==> src/rtl/apb_bridge_pkg.sv <==
// Shared definitions for the AHB-to-APB bridge: FSM state encoding,
// HRESP response codes and HTRANS transfer-type codes.
package apb_bridge_pkg;

   // 3-bit encoding of the bridge controller FSM
   typedef enum logic [2:0] {
      ST_IDLE     = 3'd0,
      ST_WWAIT    = 3'd1,
      ST_READ     = 3'd2,
      ST_WRITE    = 3'd3,
      ST_WRITEP   = 3'd4,
      ST_RENABLE  = 3'd5,
      ST_WENABLE  = 3'd6,
      ST_WENABLEP = 3'd7
   } state_t;

   // AHB response codes
   localparam logic [1:0] HRESP_OKAY  = 2'b00;
   localparam logic [1:0] HRESP_ERROR = 2'b01;

   // AHB transfer types
   localparam logic [1:0] HTRANS_IDLE   = 2'b00;
   localparam logic [1:0] HTRANS_BUSY   = 2'b01;
   localparam logic [1:0] HTRANS_NONSEQ = 2'b10;
   localparam logic [1:0] HTRANS_SEQ    = 2'b11;

   // True for the three APB access (enable) phase states
   function automatic logic is_enable_state(input state_t st);
      return (st == ST_RENABLE) || (st == ST_WENABLE) || (st == ST_WENABLEP);
   endfunction

endpackage

==> src/rtl/apb_fsm_controller.sv <==
// AHB-to-APB bridge controller FSM. Turns decoded AHB transfers into APB
// setup/enable cycles, pipelining back-to-back writes.
// Optional macro APB_FSM_SLVERR_EN adds Pslverr input and Hresp output.
module apb_fsm_controller
   import apb_bridge_pkg::*;
(
   input  logic        Hclk,
   input  logic        Hresetn,
   input  logic        valid,
   input  logic        Hwrite,
   input  logic        Hwritereg,
   input  logic [31:0] Haddr,
   input  logic [31:0] Haddr1,
   input  logic [31:0] Haddr2,
   input  logic [31:0] Hwdata,
   input  logic [31:0] Hwdata1,
   input  logic [2:0]  tempselx,
   output logic [2:0]  Pselx,
   output logic        Penable,
   output logic        Pwrite,
   output logic [31:0] Paddr,
   output logic [31:0] Pwdata,
   output logic        Hreadyout
`ifdef APB_FSM_SLVERR_EN
   ,
   input  logic        Pslverr,
   output logic [1:0]  Hresp
`endif
);

   state_t      r_state;
   state_t      w_next_state;
   logic [2:0]  r_pselx;
   logic        r_penable;
   logic        r_pwrite;
   logic [31:0] r_paddr;
   logic [31:0] r_pwdata;
   logic        r_hreadyout;

   // Next-state decode from current state and AHB-side qualifiers
   always_comb begin
      w_next_state = r_state;
      case (r_state)
         ST_IDLE: begin
            if (valid && Hwrite)       w_next_state = ST_WWAIT;
            else if (valid)            w_next_state = ST_READ;
            else                       w_next_state = ST_IDLE;
         end
         ST_WWAIT: begin
            if (valid)                 w_next_state = ST_WRITEP;
            else                       w_next_state = ST_WRITE;
         end
         ST_READ:                      w_next_state = ST_RENABLE;
         ST_WRITE: begin
            if (valid)                 w_next_state = ST_WENABLEP;
            else                       w_next_state = ST_WENABLE;
         end
         ST_WRITEP:                    w_next_state = ST_WENABLEP;
         ST_RENABLE, ST_WENABLE: begin
            if (valid && !Hwrite)      w_next_state = ST_READ;
            else if (valid)            w_next_state = ST_WWAIT;
            else                       w_next_state = ST_IDLE;
         end
         ST_WENABLEP: begin
            if (!Hwritereg)            w_next_state = ST_READ;
            else if (valid)            w_next_state = ST_WRITEP;
            else                       w_next_state = ST_WRITE;
         end
         default:                      w_next_state = ST_IDLE;
      endcase
   end

   // State register plus APB outputs registered from the state being entered
   always_ff @(posedge Hclk) begin
      if (!Hresetn) begin
         r_state     <= ST_IDLE;
         r_pselx     <= 3'b000;
         r_penable   <= 1'b0;
         r_pwrite    <= 1'b0;
         r_paddr     <= 32'h0000_0000;
         r_pwdata    <= 32'h0000_0000;
         r_hreadyout <= 1'b1;
      end else begin
         r_state <= w_next_state;
         case (w_next_state)
            ST_IDLE, ST_WWAIT: begin
               // Address, data and direction hold their last values
               r_pselx     <= 3'b000;
               r_penable   <= 1'b0;
               r_hreadyout <= 1'b1;
            end
            ST_READ: begin
               r_pselx     <= tempselx;
               r_paddr     <= Haddr;
               r_pwrite    <= 1'b0;
               r_penable   <= 1'b0;
               r_hreadyout <= 1'b0;
            end
            ST_WRITE: begin
               r_pselx     <= tempselx;
               r_paddr     <= Haddr1;
               r_pwdata    <= Hwdata;
               r_pwrite    <= 1'b1;
               r_penable   <= 1'b0;
               r_hreadyout <= 1'b0;
            end
            ST_WRITEP: begin
               // Pipelined write: address/data are one stage further back
               r_pselx     <= tempselx;
               r_paddr     <= Haddr2;
               r_pwdata    <= Hwdata1;
               r_pwrite    <= 1'b1;
               r_penable   <= 1'b0;
               r_hreadyout <= 1'b0;
            end
            ST_RENABLE, ST_WENABLE: begin
               r_penable   <= 1'b1;
               r_hreadyout <= 1'b1;
            end
            ST_WENABLEP: begin
               // Another write is queued, so keep AHB stalled
               r_penable   <= 1'b1;
               r_hreadyout <= 1'b0;
            end
            default: begin
               r_pselx     <= 3'b000;
               r_penable   <= 1'b0;
               r_hreadyout <= 1'b1;
            end
         endcase
      end
   end

   assign Pselx     = r_pselx;
   assign Penable   = r_penable;
   assign Pwrite    = r_pwrite;
   assign Paddr     = r_paddr;
   assign Pwdata    = r_pwdata;
   assign Hreadyout = r_hreadyout;

`ifdef APB_FSM_SLVERR_EN
   logic [1:0] r_hresp;

   // Report an APB slave error back to AHB for the cycle after the enable phase
   always_ff @(posedge Hclk) begin
      if (!Hresetn) begin
         r_hresp <= HRESP_OKAY;
      end else if (is_enable_state(r_state) && Pslverr) begin
         r_hresp <= HRESP_ERROR;
      end else begin
         r_hresp <= HRESP_OKAY;
      end
   end

   assign Hresp = r_hresp;
`endif

endmodule

==> config.mk <==
export PLATFORM = asap7
export DESIGN_NAME = apb_fsm_controller
export DESIGN_NICKNAME = d
export VERILOG_FILES = /design/src/rtl/apb_bridge_pkg.sv /design/src/rtl/apb_fsm_controller.sv
export SDC_FILE = /design/constraint.sdc
export NUM_CORES = 1
export LEC_CHECK = 0
export BUFFER_PORTS_ARGS = -buffer_cell BUFx3_ASAP7_75t_R
export CELL_PAD_IN_SITES_DETAIL_PLACEMENT = 2
export CELL_PAD_IN_SITES_GLOBAL_PLACEMENT = 2
export CORE_MARGIN = 3
export CORE_UTILIZATION = 29
export CORNER = TC
export CTS_CLUSTER_SIZE = 16
export DETAILED_ROUTE_END_ITERATION = 12
export GPL_TIMING_DRIVEN = 0
export PLACE_DENSITY_LB_ADDON = 0.1
export SETUP_SLACK_MARGIN = 2.0
export SYNTH_ARGS = -nofsm -noshare
export SYNTH_HDL_FRONTEND = slang
export SYNTH_SLANG_ARGS = --single-unit
export TNS_END_PERCENT = 50
==> constraint.sdc <==
# times in ps, capacitances in fF
create_clock -name Hclk -period 420 [get_ports Hclk]
set_input_delay 21 -clock Hclk [delete_from_list [all_inputs] [get_ports Hclk]]
set_output_delay 21 -clock Hclk [all_outputs]
set_load 3 [all_outputs]
==> asap7_excerpts/config.mk <==
# From asap7/config.mk (excerpt)
# The design's config.mk overrides what is set with ?=.
export DONT_USE_CELLS          = *x1p*_ASAP7* *xp*_ASAP7*
export DONT_USE_CELLS          += SDF* ICG*
export PLACE_DENSITY ?= 0.60
export MIN_ROUTING_LAYER       ?= M2
export MIN_CLK_ROUTING_LAYER   ?= M4
export MAX_ROUTING_LAYER       ?= M7
==> asap7_excerpts/tech.lef <==
# From asap7/lef/asap7_tech_1x_201209.lef (excerpt)
LAYER M1
  TYPE ROUTING ;
  DIRECTION VERTICAL ;
  PITCH 0.036 ;
  WIDTH 0.018 ;
END M1
LAYER M2
  TYPE ROUTING ;
  DIRECTION HORIZONTAL ;
  WIDTH 0.018 ;
  PITCH 0.045 0.036 ;
END M2
LAYER M3
  TYPE ROUTING ;
  DIRECTION VERTICAL ;
  PITCH 0.036 ;
  WIDTH 0.018 ;
END M3
LAYER M4
  TYPE ROUTING ;
  DIRECTION HORIZONTAL ;
  PITCH 0.048 ;
  WIDTH 0.024 ;
END M4
LAYER M5
  TYPE ROUTING ;
  DIRECTION VERTICAL ;
  PITCH 0.048 ;
  WIDTH 0.024 ;
END M5
LAYER M6
  TYPE ROUTING ;
  DIRECTION HORIZONTAL ;
  PITCH 0.064 ;
  WIDTH 0.032 ;
END M6
LAYER M7
  TYPE ROUTING ;
  DIRECTION VERTICAL ;
  PITCH 0.064 ;
  WIDTH 0.032 ;
  TYPE ROUTING ;
  DIRECTION VERTICAL ;
END M7
# From asap7/lef/asap7sc7p5t_28_R_1x_220121a.lef (excerpt)
SITE asap7sc7p5t
  CLASS CORE ;
  SIZE 0.054 BY 0.270 ;
END asap7sc7p5t
==> asap7_excerpts/setRC.tcl <==
# From asap7/setRC.tcl (excerpt)
# kohm/um and fF/um, for estimates until the routed wires are extracted.
set_layer_rc -layer M2 -resistance 4.62311E-02 -capacitance 1.84542E-01
set_layer_rc -layer M3 -resistance 3.63251E-02 -capacitance 1.53955E-01
set_layer_rc -layer M4 -resistance 2.03083E-02 -capacitance 1.89434E-01
set_layer_rc -layer M5 -resistance 1.93005E-02 -capacitance 1.71593E-01
set_layer_rc -layer M6 -resistance 1.18619E-02 -capacitance 1.76146E-01
set_layer_rc -layer M7 -resistance 1.25311E-02 -capacitance 1.47030E-01
set_wire_rc -signal -resistance 3.23151E-02 -capacitance 1.73323E-01
set_wire_rc -clock -resistance 5.13971E-02 -capacitance 1.44549E-01
==> asap7_excerpts/cells.lib <==
/* An excerpt, not the whole library; the values are those that the flow read. Cells: for some kinds
   of gate, the type with the most total area after synthesis (run 1). Some cells of the worst setup
   path after synthesis (run 1) are included. Some of that path's arcs have their delay table, with
   only the index points near the path's slews and loads. Of an arc's conditions, only those that
   set its delay on the path are kept. Further tables are examples, with their first few index
   points only. Units and nominal conditions, the same in each file, are given once. Everything else
   is left out. */
/* asap7/lib/NLDM/asap7sc7p5t_AO_RVT_TT_nldm_211120.lib.gz */
library (asap7sc7p5t_AO_RVT_TT_nldm_211120) {
  delay_model : table_lookup;
  capacitive_load_unit (1,ff);
  leakage_power_unit : "1pW";
  time_unit : "1ps";
  voltage_unit : "1V";
  nom_temperature : 25;
  nom_voltage : 0.7;
  operating_conditions (PVT_0P7V_25C) {
    process : 1;
    temperature : 25;
    voltage : 0.7;
  }
  lu_table_template (delay_template_7x7_x1) {
    variable_1 : input_net_transition;
    variable_2 : total_output_net_capacitance;
  }
  cell (AO21x1_ASAP7_75t_R) {
    area : 0.08748;
    leakage_power () {
      value : 121.333;
    }
    pin (Y) {
      direction : output;
      function : "(A1 * A2) + (B)";
      max_capacitance : 46.08;
      timing () {
        related_pin : "B";
        timing_sense : positive_unate;
        timing_type : combinational;
        when : "(!A1 * A2)";
        cell_fall (delay_template_7x7_x1) {
          index_1 ("5, 10");
          index_2 ("0.72, 1.44, 2.88");
          values ( \
            "20.81, 23.8612, 29.1279", \
            "22.0584, 25.1099, 30.3734" \
          );
        }
      }
    }
    pin (A1) {
      direction : input;
      capacitance : 0.556025;
    }
    pin (A2) {
      direction : input;
      capacitance : 0.57002;
    }
    pin (B) {
      direction : input;
      capacitance : 0.570737;
    }
  }
}
/* asap7/lib/NLDM/asap7sc7p5t_INVBUF_RVT_TT_nldm_220122.lib.gz */
library (asap7sc7p5t_INVBUF_RVT_TT_nldm_211120) {
  lu_table_template (delay_template_7x7_x1) {
    variable_1 : input_net_transition;
    variable_2 : total_output_net_capacitance;
  }
  cell (BUFx6f_ASAP7_75t_R) {
    area : 0.1458;
    pin (Y) {
      direction : output;
      function : "A";
      max_capacitance : 184.32;
      timing () {
        related_pin : "A";
        timing_sense : positive_unate;
        timing_type : combinational;
        cell_fall (delay_template_7x7_x1) {
          index_1 ("10, 20");
          index_2 ("2.88, 5.76, 11.52");
          values ( \
            "17.6858, 19.9362, 23.7036", \
            "21.2604, 23.4789, 27.2467" \
          );
        }
      }
    }
    pin (A) {
      direction : input;
      capacitance : 1.20287;
    }
  }
  cell (INVx1_ASAP7_75t_R) {
    area : 0.04374;
    leakage_power () {
      value : 51.1588;
    }
    pin (Y) {
      direction : output;
      function : "!A";
      max_capacitance : 46.08;
    }
    pin (A) {
      direction : input;
      capacitance : 0.619928;
    }
  }
}
/* asap7/lib/NLDM/asap7sc7p5t_OA_RVT_TT_nldm_211120.lib.gz */
library (asap7sc7p5t_OA_RVT_TT_nldm_211120) {
  lu_table_template (delay_template_7x7_x1) {
    variable_1 : input_net_transition;
    variable_2 : total_output_net_capacitance;
  }
  cell (OA211x2_ASAP7_75t_R) {
    area : 0.11664;
    pin (Y) {
      direction : output;
      function : "(A1 * B * C) + (A2 * B * C)";
      max_capacitance : 92.16;
      timing () {
        related_pin : "A1";
        timing_sense : positive_unate;
        timing_type : combinational;
        cell_rise (delay_template_7x7_x1) {
          index_1 ("10, 20, 40");
          index_2 ("1.44, 2.88");
          values ( \
            "27.4444, 31.5952", \
            "30.5091, 34.6449", \
            "36.2462, 40.3988" \
          );
        }
      }
    }
    pin (A1) {
      direction : input;
      capacitance : 0.488092;
    }
    pin (A2) {
      direction : input;
      capacitance : 0.516908;
    }
    pin (B) {
      direction : input;
      capacitance : 0.393812;
    }
    pin (C) {
      direction : input;
      capacitance : 0.404454;
    }
  }
  cell (OA21x2_ASAP7_75t_R) {
    area : 0.10206;
    leakage_power () {
      value : 177.822;
    }
    pin (Y) {
      direction : output;
      function : "(A1 * B) + (A2 * B)";
      max_capacitance : 92.16;
    }
    pin (A1) {
      direction : input;
      capacitance : 0.554684;
    }
    pin (A2) {
      direction : input;
      capacitance : 0.584891;
    }
    pin (B) {
      direction : input;
      capacitance : 0.572654;
    }
  }
}
/* asap7/lib/NLDM/asap7sc7p5t_SEQ_RVT_TT_nldm_220123.lib */
library (asap7sc7p5t_SEQ_RVT_TT_nldm_220123) {
  lu_table_template (delay_template_7x7) {
    variable_1 : input_net_transition;
    variable_2 : total_output_net_capacitance;
  }
  power_lut_template (passive_power_template_7x1) {
    variable_1 : input_transition_time;
  }
  cell (DFFHQNx1_ASAP7_75t_R) {
    area : 0.2916;
    leakage_power () {
      value : 229.737;
    }
    pin (QN) {
      direction : output;
      function : "IQN";
      max_capacitance : 46.08;
      timing () {
        related_pin : "CLK";
        timing_sense : non_unate;
        timing_type : rising_edge;
        cell_fall (delay_template_7x7) {
          index_1 ("5, 10, 20");
          index_2 ("1.44, 2.88, 5.76");
          values ( \
            "50.6291, 58.9449, 71.3712", \
            "52.3665, 60.6831, 73.1098", \
            "55.6394, 63.9543, 76.3841" \
          );
        }
      }
    }
    pin (CLK) {
      direction : input;
      capacitance : 0.474736;
      internal_power () {
        when : "(!D * !QN)";
        fall_power (passive_power_template_7x1) {
          index_1 ("5, 10, 20");
          values ( \
            "0.573837, 0.570405, 0.564506" \
          );
        }
      }
    }
    pin (D) {
      direction : input;
      capacitance : 0.558822;
    }
    ff (IQN,IQNN) {
      clocked_on : "CLK";
      next_state : "!D";
    }
  }
}
/* asap7/lib/NLDM/asap7sc7p5t_SIMPLE_RVT_TT_nldm_211120.lib.gz */
library (asap7sc7p5t_SIMPLE_RVT_TT_nldm_211120) {
  lu_table_template (delay_template_7x7_x1) {
    variable_1 : input_net_transition;
    variable_2 : total_output_net_capacitance;
  }
  cell (AND2x2_ASAP7_75t_R) {
    area : 0.08748;
    leakage_power () {
      value : 149.786;
    }
    pin (Y) {
      direction : output;
      function : "(A * B)";
      max_capacitance : 92.16;
      timing () {
        related_pin : "B";
        timing_sense : positive_unate;
        timing_type : combinational;
        cell_fall (delay_template_7x7_x1) {
          index_1 ("20, 40, 80");
          index_2 ("1.44, 2.88");
          values ( \
            "24.3725, 27.4639", \
            "30.8326, 34.0313", \
            "39.9316, 43.3393" \
          );
        }
      }
    }
    pin (A) {
      direction : input;
      capacitance : 0.483326;
    }
    pin (B) {
      direction : input;
      capacitance : 0.526322;
    }
  }
  cell (NAND2x2_ASAP7_75t_R) {
    area : 0.1458;
    pin (Y) {
      direction : output;
      function : "(!A) + (!B)";
      max_capacitance : 92.16;
      timing () {
        related_pin : "B";
        timing_sense : negative_unate;
        timing_type : combinational;
        cell_rise (delay_template_7x7_x1) {
          index_1 ("10, 20, 40");
          index_2 ("2.88, 5.76");
          values ( \
            "13.3457, 19.2224", \
            "16.9193, 22.8014", \
            "22.6464, 30.0821" \
          );
        }
      }
    }
    pin (A) {
      direction : input;
      capacitance : 1.92205;
    }
    pin (B) {
      direction : input;
      capacitance : 2.03952;
    }
  }
}
Cells and area after synthesis (run 1), for the excerpt's cell types
instances and area
  cell                           number  area (um^2)
  DFFHQNx1                       73      21.287
  OA21x2                         67      6.838
  AO21x1                         70      6.124
  OA211x2                        33      3.849
  AND2x2                         43      3.762
  INVx1                          73      3.193
  BUFx6f                         2       0.292
  NAND2x2                        1       0.146
  types not in the excerpt (22)  95      11.649
  total                          457     57.139

Slew, load and delay along the worst setup path after synthesis (run 1)
Ideal clock, no wire load.

launch
  path type = flip-flop to flip-flop
  launch clock arrival = 0.0 ps

arcs
  cell      timing arc  edge in and out  input slew (ps)  load capacitance (fF)  arc delay (ps)  arrival at the output (ps)
  DFFHQNx1  CLK -> QN   rise -> fall     0.0              4.62                   64.7            64.7
  AND2x2    B -> Y      fall -> fall     46.0             0.57                   30.2            95.0
  AO21x1    B -> Y      fall -> fall     8.4              1.20                   23.7            118.7
  BUFx6f    A -> Y      fall -> fall     13.0             6.83                   21.7            140.4
  NAND2x2   B -> Y      fall -> rise     12.5             5.30                   19.2            159.6
  BUFx3     A -> Y      rise -> rise     35.3             5.14                   30.2            189.7
  BUFx2     A -> Y      rise -> rise     19.8             4.83                   29.5            219.3
  OA211x2   A1 -> Y     rise -> rise     25.0             0.56                   29.4            248.7

at the end point
  arrival = 248.7 ps
  required time = 399.9 ps
  slack = 151.2 ps

==> results.sh, run 1 <==
export IMPL_crit_path_end_kind="register"
export IMPL_syn_area_um2=57.1
export IMPL_grt_pass1_wl_um=3520
export IMPL_arrival_ps=366
export IMPL_fin_cells=902
export IMPL_fin_worst_skew_ps=2.80
export IMPL_worstSetupPathType="reg -> reg"
export IMPL_combPwrFrac_pct=52.8
export IMPL_syn_inst=457
export IMPL_insertion_delay_ps=63
export IMPL_setup_viol=0
export IMPL_cts_hold_buffers=34
export IMPL_ys_warn_count=1
export IMPL_cts_setup_buffers=0
export IMPL_maxCapViolations=0
export IMPL_status="completed"
export IMPL_cts_tree="built"
export IMPL_r2r_end="Paddr[21]"
export IMPL_area_delta_synth_final_pct=56.7
export IMPL_hold_viol=0
export IMPL_die_w_um=20.0
export IMPL_final_util_pct=46.5
export IMPL_critPathLaunchType="register"
export IMPL_fin_nets=963
export IMPL_min_delay_start="Hwdata[12]"
export IMPL_total_leakage_power_nw=87.3
export IMPL_period_share_pct=74.4
export IMPL_placed_cells=795
export IMPL_drtPass1Iterations=4
export IMPL_whs_endpoint="Pwdata[12]"
export IMPL_numCtsBuffers=9
export IMPL_routed_wl_um=2570
export IMPL_max_slew_margin_pct=72.3
export IMPL_ios=238
export IMPL_core_um2=193
export IMPL_hold_depth=3
export IMPL_die_area_um2=401
export IMPL_drc=0
export IMPL_fillers=1394
export IMPL_dp_final_hpwl_um=2000
export IMPL_switchingPower_uw=350
export IMPL_fmax_ghz=3.20
export IMPL_grt_max_degree=13
export IMPL_final_max_slew_viol_count=0
export IMPL_dpl_cell_area_um2=80.8
export IMPL_seqPwrFrac_pct=30.9
export IMPL_clkPwrFrac_pct=16.3
export IMPL_syn_nets=625
export IMPL_wl_per_cell_um=2.85
export IMPL_antenna_left=0
export IMPL_clk_pin_slew_ps=25
export IMPL_cts_resized=0
export IMPL_p_int_uw=688
export IMPL_worstMarginPinSlew_ps=88.7
export IMPL_worstPathMaxFanout=10
export IMPL_antenna_cells=0
export IMPL_yosysSeqAreaShare_pct=37.3
export IMPL_synth_avg_cell_area_um2=0.125
export IMPL_drive_gt1_share_pct=71.1
export IMPL_critPathRequiredTime_ps=473
export IMPL_root_buffer="BUFx4"
export IMPL_die_h_um=20.0
export IMPL_port_buffers=236
export IMPL_ys_types=30
export IMPL_place_congestion=0.531
export IMPL_drt_iter0_drc=113
export IMPL_ir_drop_mv=2.52
export IMPL_clock_sinks=73
export IMPL_pwr_density_cell_mw_per_mm2=11600
export IMPL_vias=5890
export IMPL_min_period_ps=312
export IMPL_grt_pass1_vias=5719
export IMPL_p_sw_share_pct=33.7
export IMPL_reg2reg_from="r_state[2]"
export IMPL_rows=51
export IMPL_via_per_inst=6.53
export IMPL_tns_ps=0
export IMPL_clockBufferDepth=2
export IMPL_synth_seq_cells=73
export IMPL_gr_total_overflow=0
export IMPL_min_path_type="in -> reg"
export IMPL_reg2regPathDepth=8
export IMPL_rsz0062_at_grt="no"
export IMPL_start_util_pct=29.7
export IMPL_rrSetupSlack_ps=108
export IMPL_grtUsageTotal_pct=7.13
export IMPL_final_cell_area_um2=89.5
export IMPL_htree_levels=3
-- power groups by stage --
stage	clock (mW)	combinational [mW]	sequential [mW]
after floorplan	0	0.362	0.329
after global placement	0	0.523	0.331
after detailed placement	0	0.528	0.332
after CTS	0.172	0.537	0.322
after global routing	0.180	0.577	0.324
final	0.169	0.548	0.321
-- worst max-delay path, cell delays in order (launching register included) --
cell and delay, ps:
DFFHQNx1 76, AND2x2 32, AO21x1 24, BUFx6f 22
NAND2x2 28, BUFx2 42, AO222x2 33, BUFx2 19
OA21x2 20
-- cells in the final DEF, fill, tap and decap left out, drive strengths merged --
cell / count
BUF: 383
INV: 76
DFFHQN: 73
AO21: 70
OA21: 67
AND2: 44
OA211: 33
AO222: 32
NOR2: 3
AO22: 3
OA31: 2
AND3: 2
NAND2: 1
OR3: 1
AO211: 1
AOI211: 1
AOI21: 1
OR2: 1
AO32: 1
AO221: 1
OAI21: 1
XNOR2: 1
AOI22: 1
OR4: 1
-- flip-flops by register name (all words and copies together) (netlist names) --
signal,count
Paddr,32
Pwdata,32
Pselx,3
r_state,3
Hreadyout,1
Penable,1
Pwrite,1
-- layout make-up --
class	count	area, um^2	area share (%)
Inverter	74	3.25	3.63
Buffer	42	3.37	3.76
Multi-Input combinational cell	268	29.2	32.6
Tap cell	102	2.97	3.32
Clock inverter	2	0.146	0.163
Timing Repair Buffer	327	27.3	30.5
Clock buffer	14	2.00	2.23
Sequential cell	73	21.3	23.8
-- cell families (layout without fill, tap and decap cells) --
logic type,Yosys count,in the layout,synth area share [%]
AOI/OAI and AO/OA,214,214,42.5
buffers and inverters,116,459,11.6
DFF,73,73,37.3
and+or+nand+nor,53,53,8.37
xor gates and xnor gates,1,1,0.281
-- stage by stage --
| stage | setup WS, ps | hold WS, ps | power, mW |
|---|---|---|---|
| 3_3_place_gp | 112 | 62.8 | 0.853 |
| 4_1_cts | 110 | 0.00232 | 1.03 |
| 3_5_place_dp | 113 | 63.1 | 0.860 |
| 5_1_grt | 94.9 | -0.214 | 1.08 |
| 6_report | 108 | 3.86 | 1.04 |
| 2_1_floorplan | 151 | 46.7 | 0.691 |
-- per-layer routing --
metal	GRT usage, %	vias up	wire [um]
M1	-	2294	-
M2	13.0	3095	891
M3	11.8	343	1040
M4	5.50	154	355
M5	5.33	4	288
M6	0	0	0
M7	0	-	0
-- synth_stat cells --
cell      number  area, um^2
DFFHQNx1      73        21.3
INVx1         73        3.19
AO21x1        70        6.12
OA21x2        67        6.84
AND2x2        43        3.76
BUFx2         35        2.55
OA211x2       33        3.85
AO222x2       32        5.60
AO22x1         3       0.394
BUFx4f         3       0.350
NOR2x1         3       0.262
BUFx3          2       0.175
BUFx6f         2       0.292
OA31x2         2       0.437
AND2x4         1       0.146
AND3x1         1      0.0875
AND3x2         1       0.102
AO211x2        1       0.233
AO221x1        1       0.146
AO32x1         1       0.117
AOI211x1       1       0.175
AOI21x1        1       0.117
AOI22x1        1       0.146
INVx2          1      0.0583
NAND2x2        1       0.146
OAI21x1        1       0.117
OR2x2          1      0.0875
OR3x1          1      0.0875
OR4x1          1       0.102
XNOR2x2        1       0.160
-- how the worst max path moves through the flow --
| stage | slack (ps) | cells after the start | startpoint | end |
|---|---|---|---|---|
| global placement | 112 | 7 | r_state[2] | Pwdata[0] |
| finish | 108 | 8 | r_state[2] | Paddr[21] |
| CTS | 110 | 8 | r_state[2] | Paddr[18] |
| global route | 95 | 8 | r_state[2] | Paddr[21] |
| floorplan | 151 | 7 | r_state[2] | Pwdata[28] |
| detailed placement | 113 | 7 | r_state[2] | Pwdata[6] |
(Power assumes the default switching activity.)
==> inputs of run 2 (changes only) <==
--- a/config.mk
+++ b/config.mk
@@ -9,7 +9,7 @@
 export CELL_PAD_IN_SITES_DETAIL_PLACEMENT = 2
 export CELL_PAD_IN_SITES_GLOBAL_PLACEMENT = 2
 export CORE_MARGIN = 3
-export CORE_UTILIZATION = 29
+export CORE_UTILIZATION = 27
 export CORNER = TC
 export CTS_CLUSTER_SIZE = 16
 export DETAILED_ROUTE_END_ITERATION = 12
==> constraint.sdc (replaced) <==
# times in ps, capacitances in fF
create_clock -name Hclk -period 320 [get_ports Hclk]
set_input_delay 16 -clock Hclk [delete_from_list [all_inputs] [get_ports Hclk]]
set_output_delay 16 -clock Hclk [all_outputs]
set_load 3 [all_outputs]
==> results.sh, run 2 (synthesis gave the netlist of run 1 again) <==
export IMPL_status="completed"
export IMPL_final_common_cell="BUFx3"
export IMPL_period_share_pct=96.9
export IMPL_pwr_density_cell_mw_per_mm2=14700
export IMPL_fin_nets=975
export IMPL_htree_levels=3
export IMPL_core_um2=203
export IMPL_wl_m4_um=353
export IMPL_min_period_ps=310
export IMPL_clockBufferDepth=2
export IMPL_root_buffer="BUFx4"
export IMPL_fin_cells=913
export IMPL_placed_cells=797
export IMPL_drtPass1Iterations=4
export IMPL_die_h_um=20.5
export IMPL_fillers=1415
export IMPL_final_max_slew_viol_count=0
export IMPL_critPathRequiredTime_ps=379
export IMPL_drive_gt1_share_pct=71.6
export IMPL_clkPwrFrac_pct=12.1
export IMPL_dp_final_hpwl_um=2020
export IMPL_via_per_inst=6.38
export IMPL_min_path_type="in -> reg"
export IMPL_grtUsageTotal_pct=7.16
export IMPL_cts_tree="built"
export IMPL_switchingPower_uw=452
export IMPL_worstSetupPathType="reg -> reg"
export IMPL_grt_max_degree=11
export IMPL_arrival_ps=369
export IMPL_hold_viol=0
export IMPL_total_leakage_power_nw=87.0
export IMPL_cts_setup_buffers=0
export IMPL_p_sw_share_pct=34.2
export IMPL_setup_viol=0
export IMPL_fin_worst_skew_ps=3.03
export IMPL_final_cell_area_um2=89.7
export IMPL_wl_per_cell_um=2.81
export IMPL_place_congestion=0.503
export IMPL_grt_pass1_wl_um=3740
export IMPL_routed_wl_um=2570
export IMPL_seqPwrFrac_pct=32.0
export IMPL_gr_total_overflow=0
export IMPL_area_delta_synth_final_pct=57.0
export IMPL_ios=238
export IMPL_dpl_cell_area_um2=80.8
export IMPL_m3_length_um=1030
export IMPL_combPwrFrac_pct=55.8
export IMPL_fmax_ghz=3.23
export IMPL_rsz0062_at_grt="no"
export IMPL_maxCapViolations=0
export IMPL_drt_iter0_drc=121
export IMPL_critPathLaunchType="register"
export IMPL_clk_pin_slew_ps=22
export IMPL_port_buffers=236
export IMPL_rows=52
export IMPL_antenna_cells=0
export IMPL_worstPathMaxFanout=10
export IMPL_antenna_left=0
export IMPL_die_w_um=20.5
export IMPL_final_util_pct=44.1
export IMPL_most_common_layout_cells="239 x BUFx3, 138 x BUFx2, 73 x INVx1, 72 x DFFHQNx1, 70 x AO21x1"
export IMPL_worstMarginPinSlew_ps=92.1
export IMPL_wl_m2_um=911
export IMPL_max_slew_margin_pct=71.2
export IMPL_p_int_uw=867
export IMPL_start_util_pct=28.1
export IMPL_crit_path_end_kind="register"
export IMPL_ir_drop_mv=2.98
export IMPL_clock_sinks=73
export IMPL_grt_pass1_vias=6134
export IMPL_insertion_delay_ps=62
export IMPL_tns_ps=0
export IMPL_numCtsBuffers=9
export IMPL_vias=5828
export IMPL_drc=0
export IMPL_die_area_um2=422
==> run 2: cell types whose count changed in the layout (fill, tap and decap cells not counted), sizes merged <==
cell,change
INV,-2
BUF,+11
==> run 2: worst paths after layout <==
check	from	to	slack [ps]	depth (start not counted)
worst min register to register	Pwrite	Pwrite	68	2
worst max-delay path	r_state[2]	Paddr[18]	10	8
worst min-delay path	Hwritereg	Pwrite	8	3
worst max register to register	r_state[2]	Paddr[18]	10	8
==> run 2: final cells by class <==
type,count,area [um^2],area share (%)
clock buffer,13,1.34,1.50
buffer,42,3.38,3.77
timing repair buffer,339,28.2,31.4
sequential,73,21.3,23.7
tap,104,3.03,3.38
inverter,74,3.25,3.62
multi-input combinational,268,29.2,32.6
==> run 2: per-layer routing <==
metal / vias up / track usage [%] / part of all wire [%]
M3: 338 / 12.3 / 40
M5: 0 / 4.98 / 11
M1: 2315 / - / -
M6: 0 / 0 / 0
M4: 136 / 5.20 / 14
M2: 3039 / 13.2 / 36
M7: - / 0 / 0
==> run 2: power by group through the flow <==
stage / registers (mW) / logic [mW] / clock network (mW)
CTS: 0.422 / 0.745 / 0.165
finish: 0.422 / 0.737 / 0.160
global placement: 0.434 / 0.687 / 0
detailed placement: 0.435 / 0.694 / 0
global route: 0.426 / 0.776 / 0.173
floorplan: 0.432 / 0.475 / 0
==> run 2: what timing repair did <==
item,4_1_cts,5_1_grt
hold buffers,103,0
resized for setup,0,2
endpoints found under the setup margin,0,22
endpoints found under the hold margin,68,0
==> run 2: critical path, cell delays in order (launching register included) <==
cell	delay, ps
DFFHQNx2	77
AND2x2	29
AO21x1	24
BUFx6f	23
AND3x2	30
BUFx4f	30
AO222x2	44
BUFx2	21
OA21x2	23
==> run 2: through the flow <==
stage | hold slack [ps] | power, mW | worst slack, ps
final | 7.62 | 1.32 | 10.0
after global placement | 57.7 | 1.12 | 14.9
after floorplan | 41.7 | 0.906 | 51.2
after detailed placement | 57.9 | 1.13 | 14.4
after CTS | 4.34 | 1.33 | 6.86
after global routing | 3.39 | 1.38 | 2.63
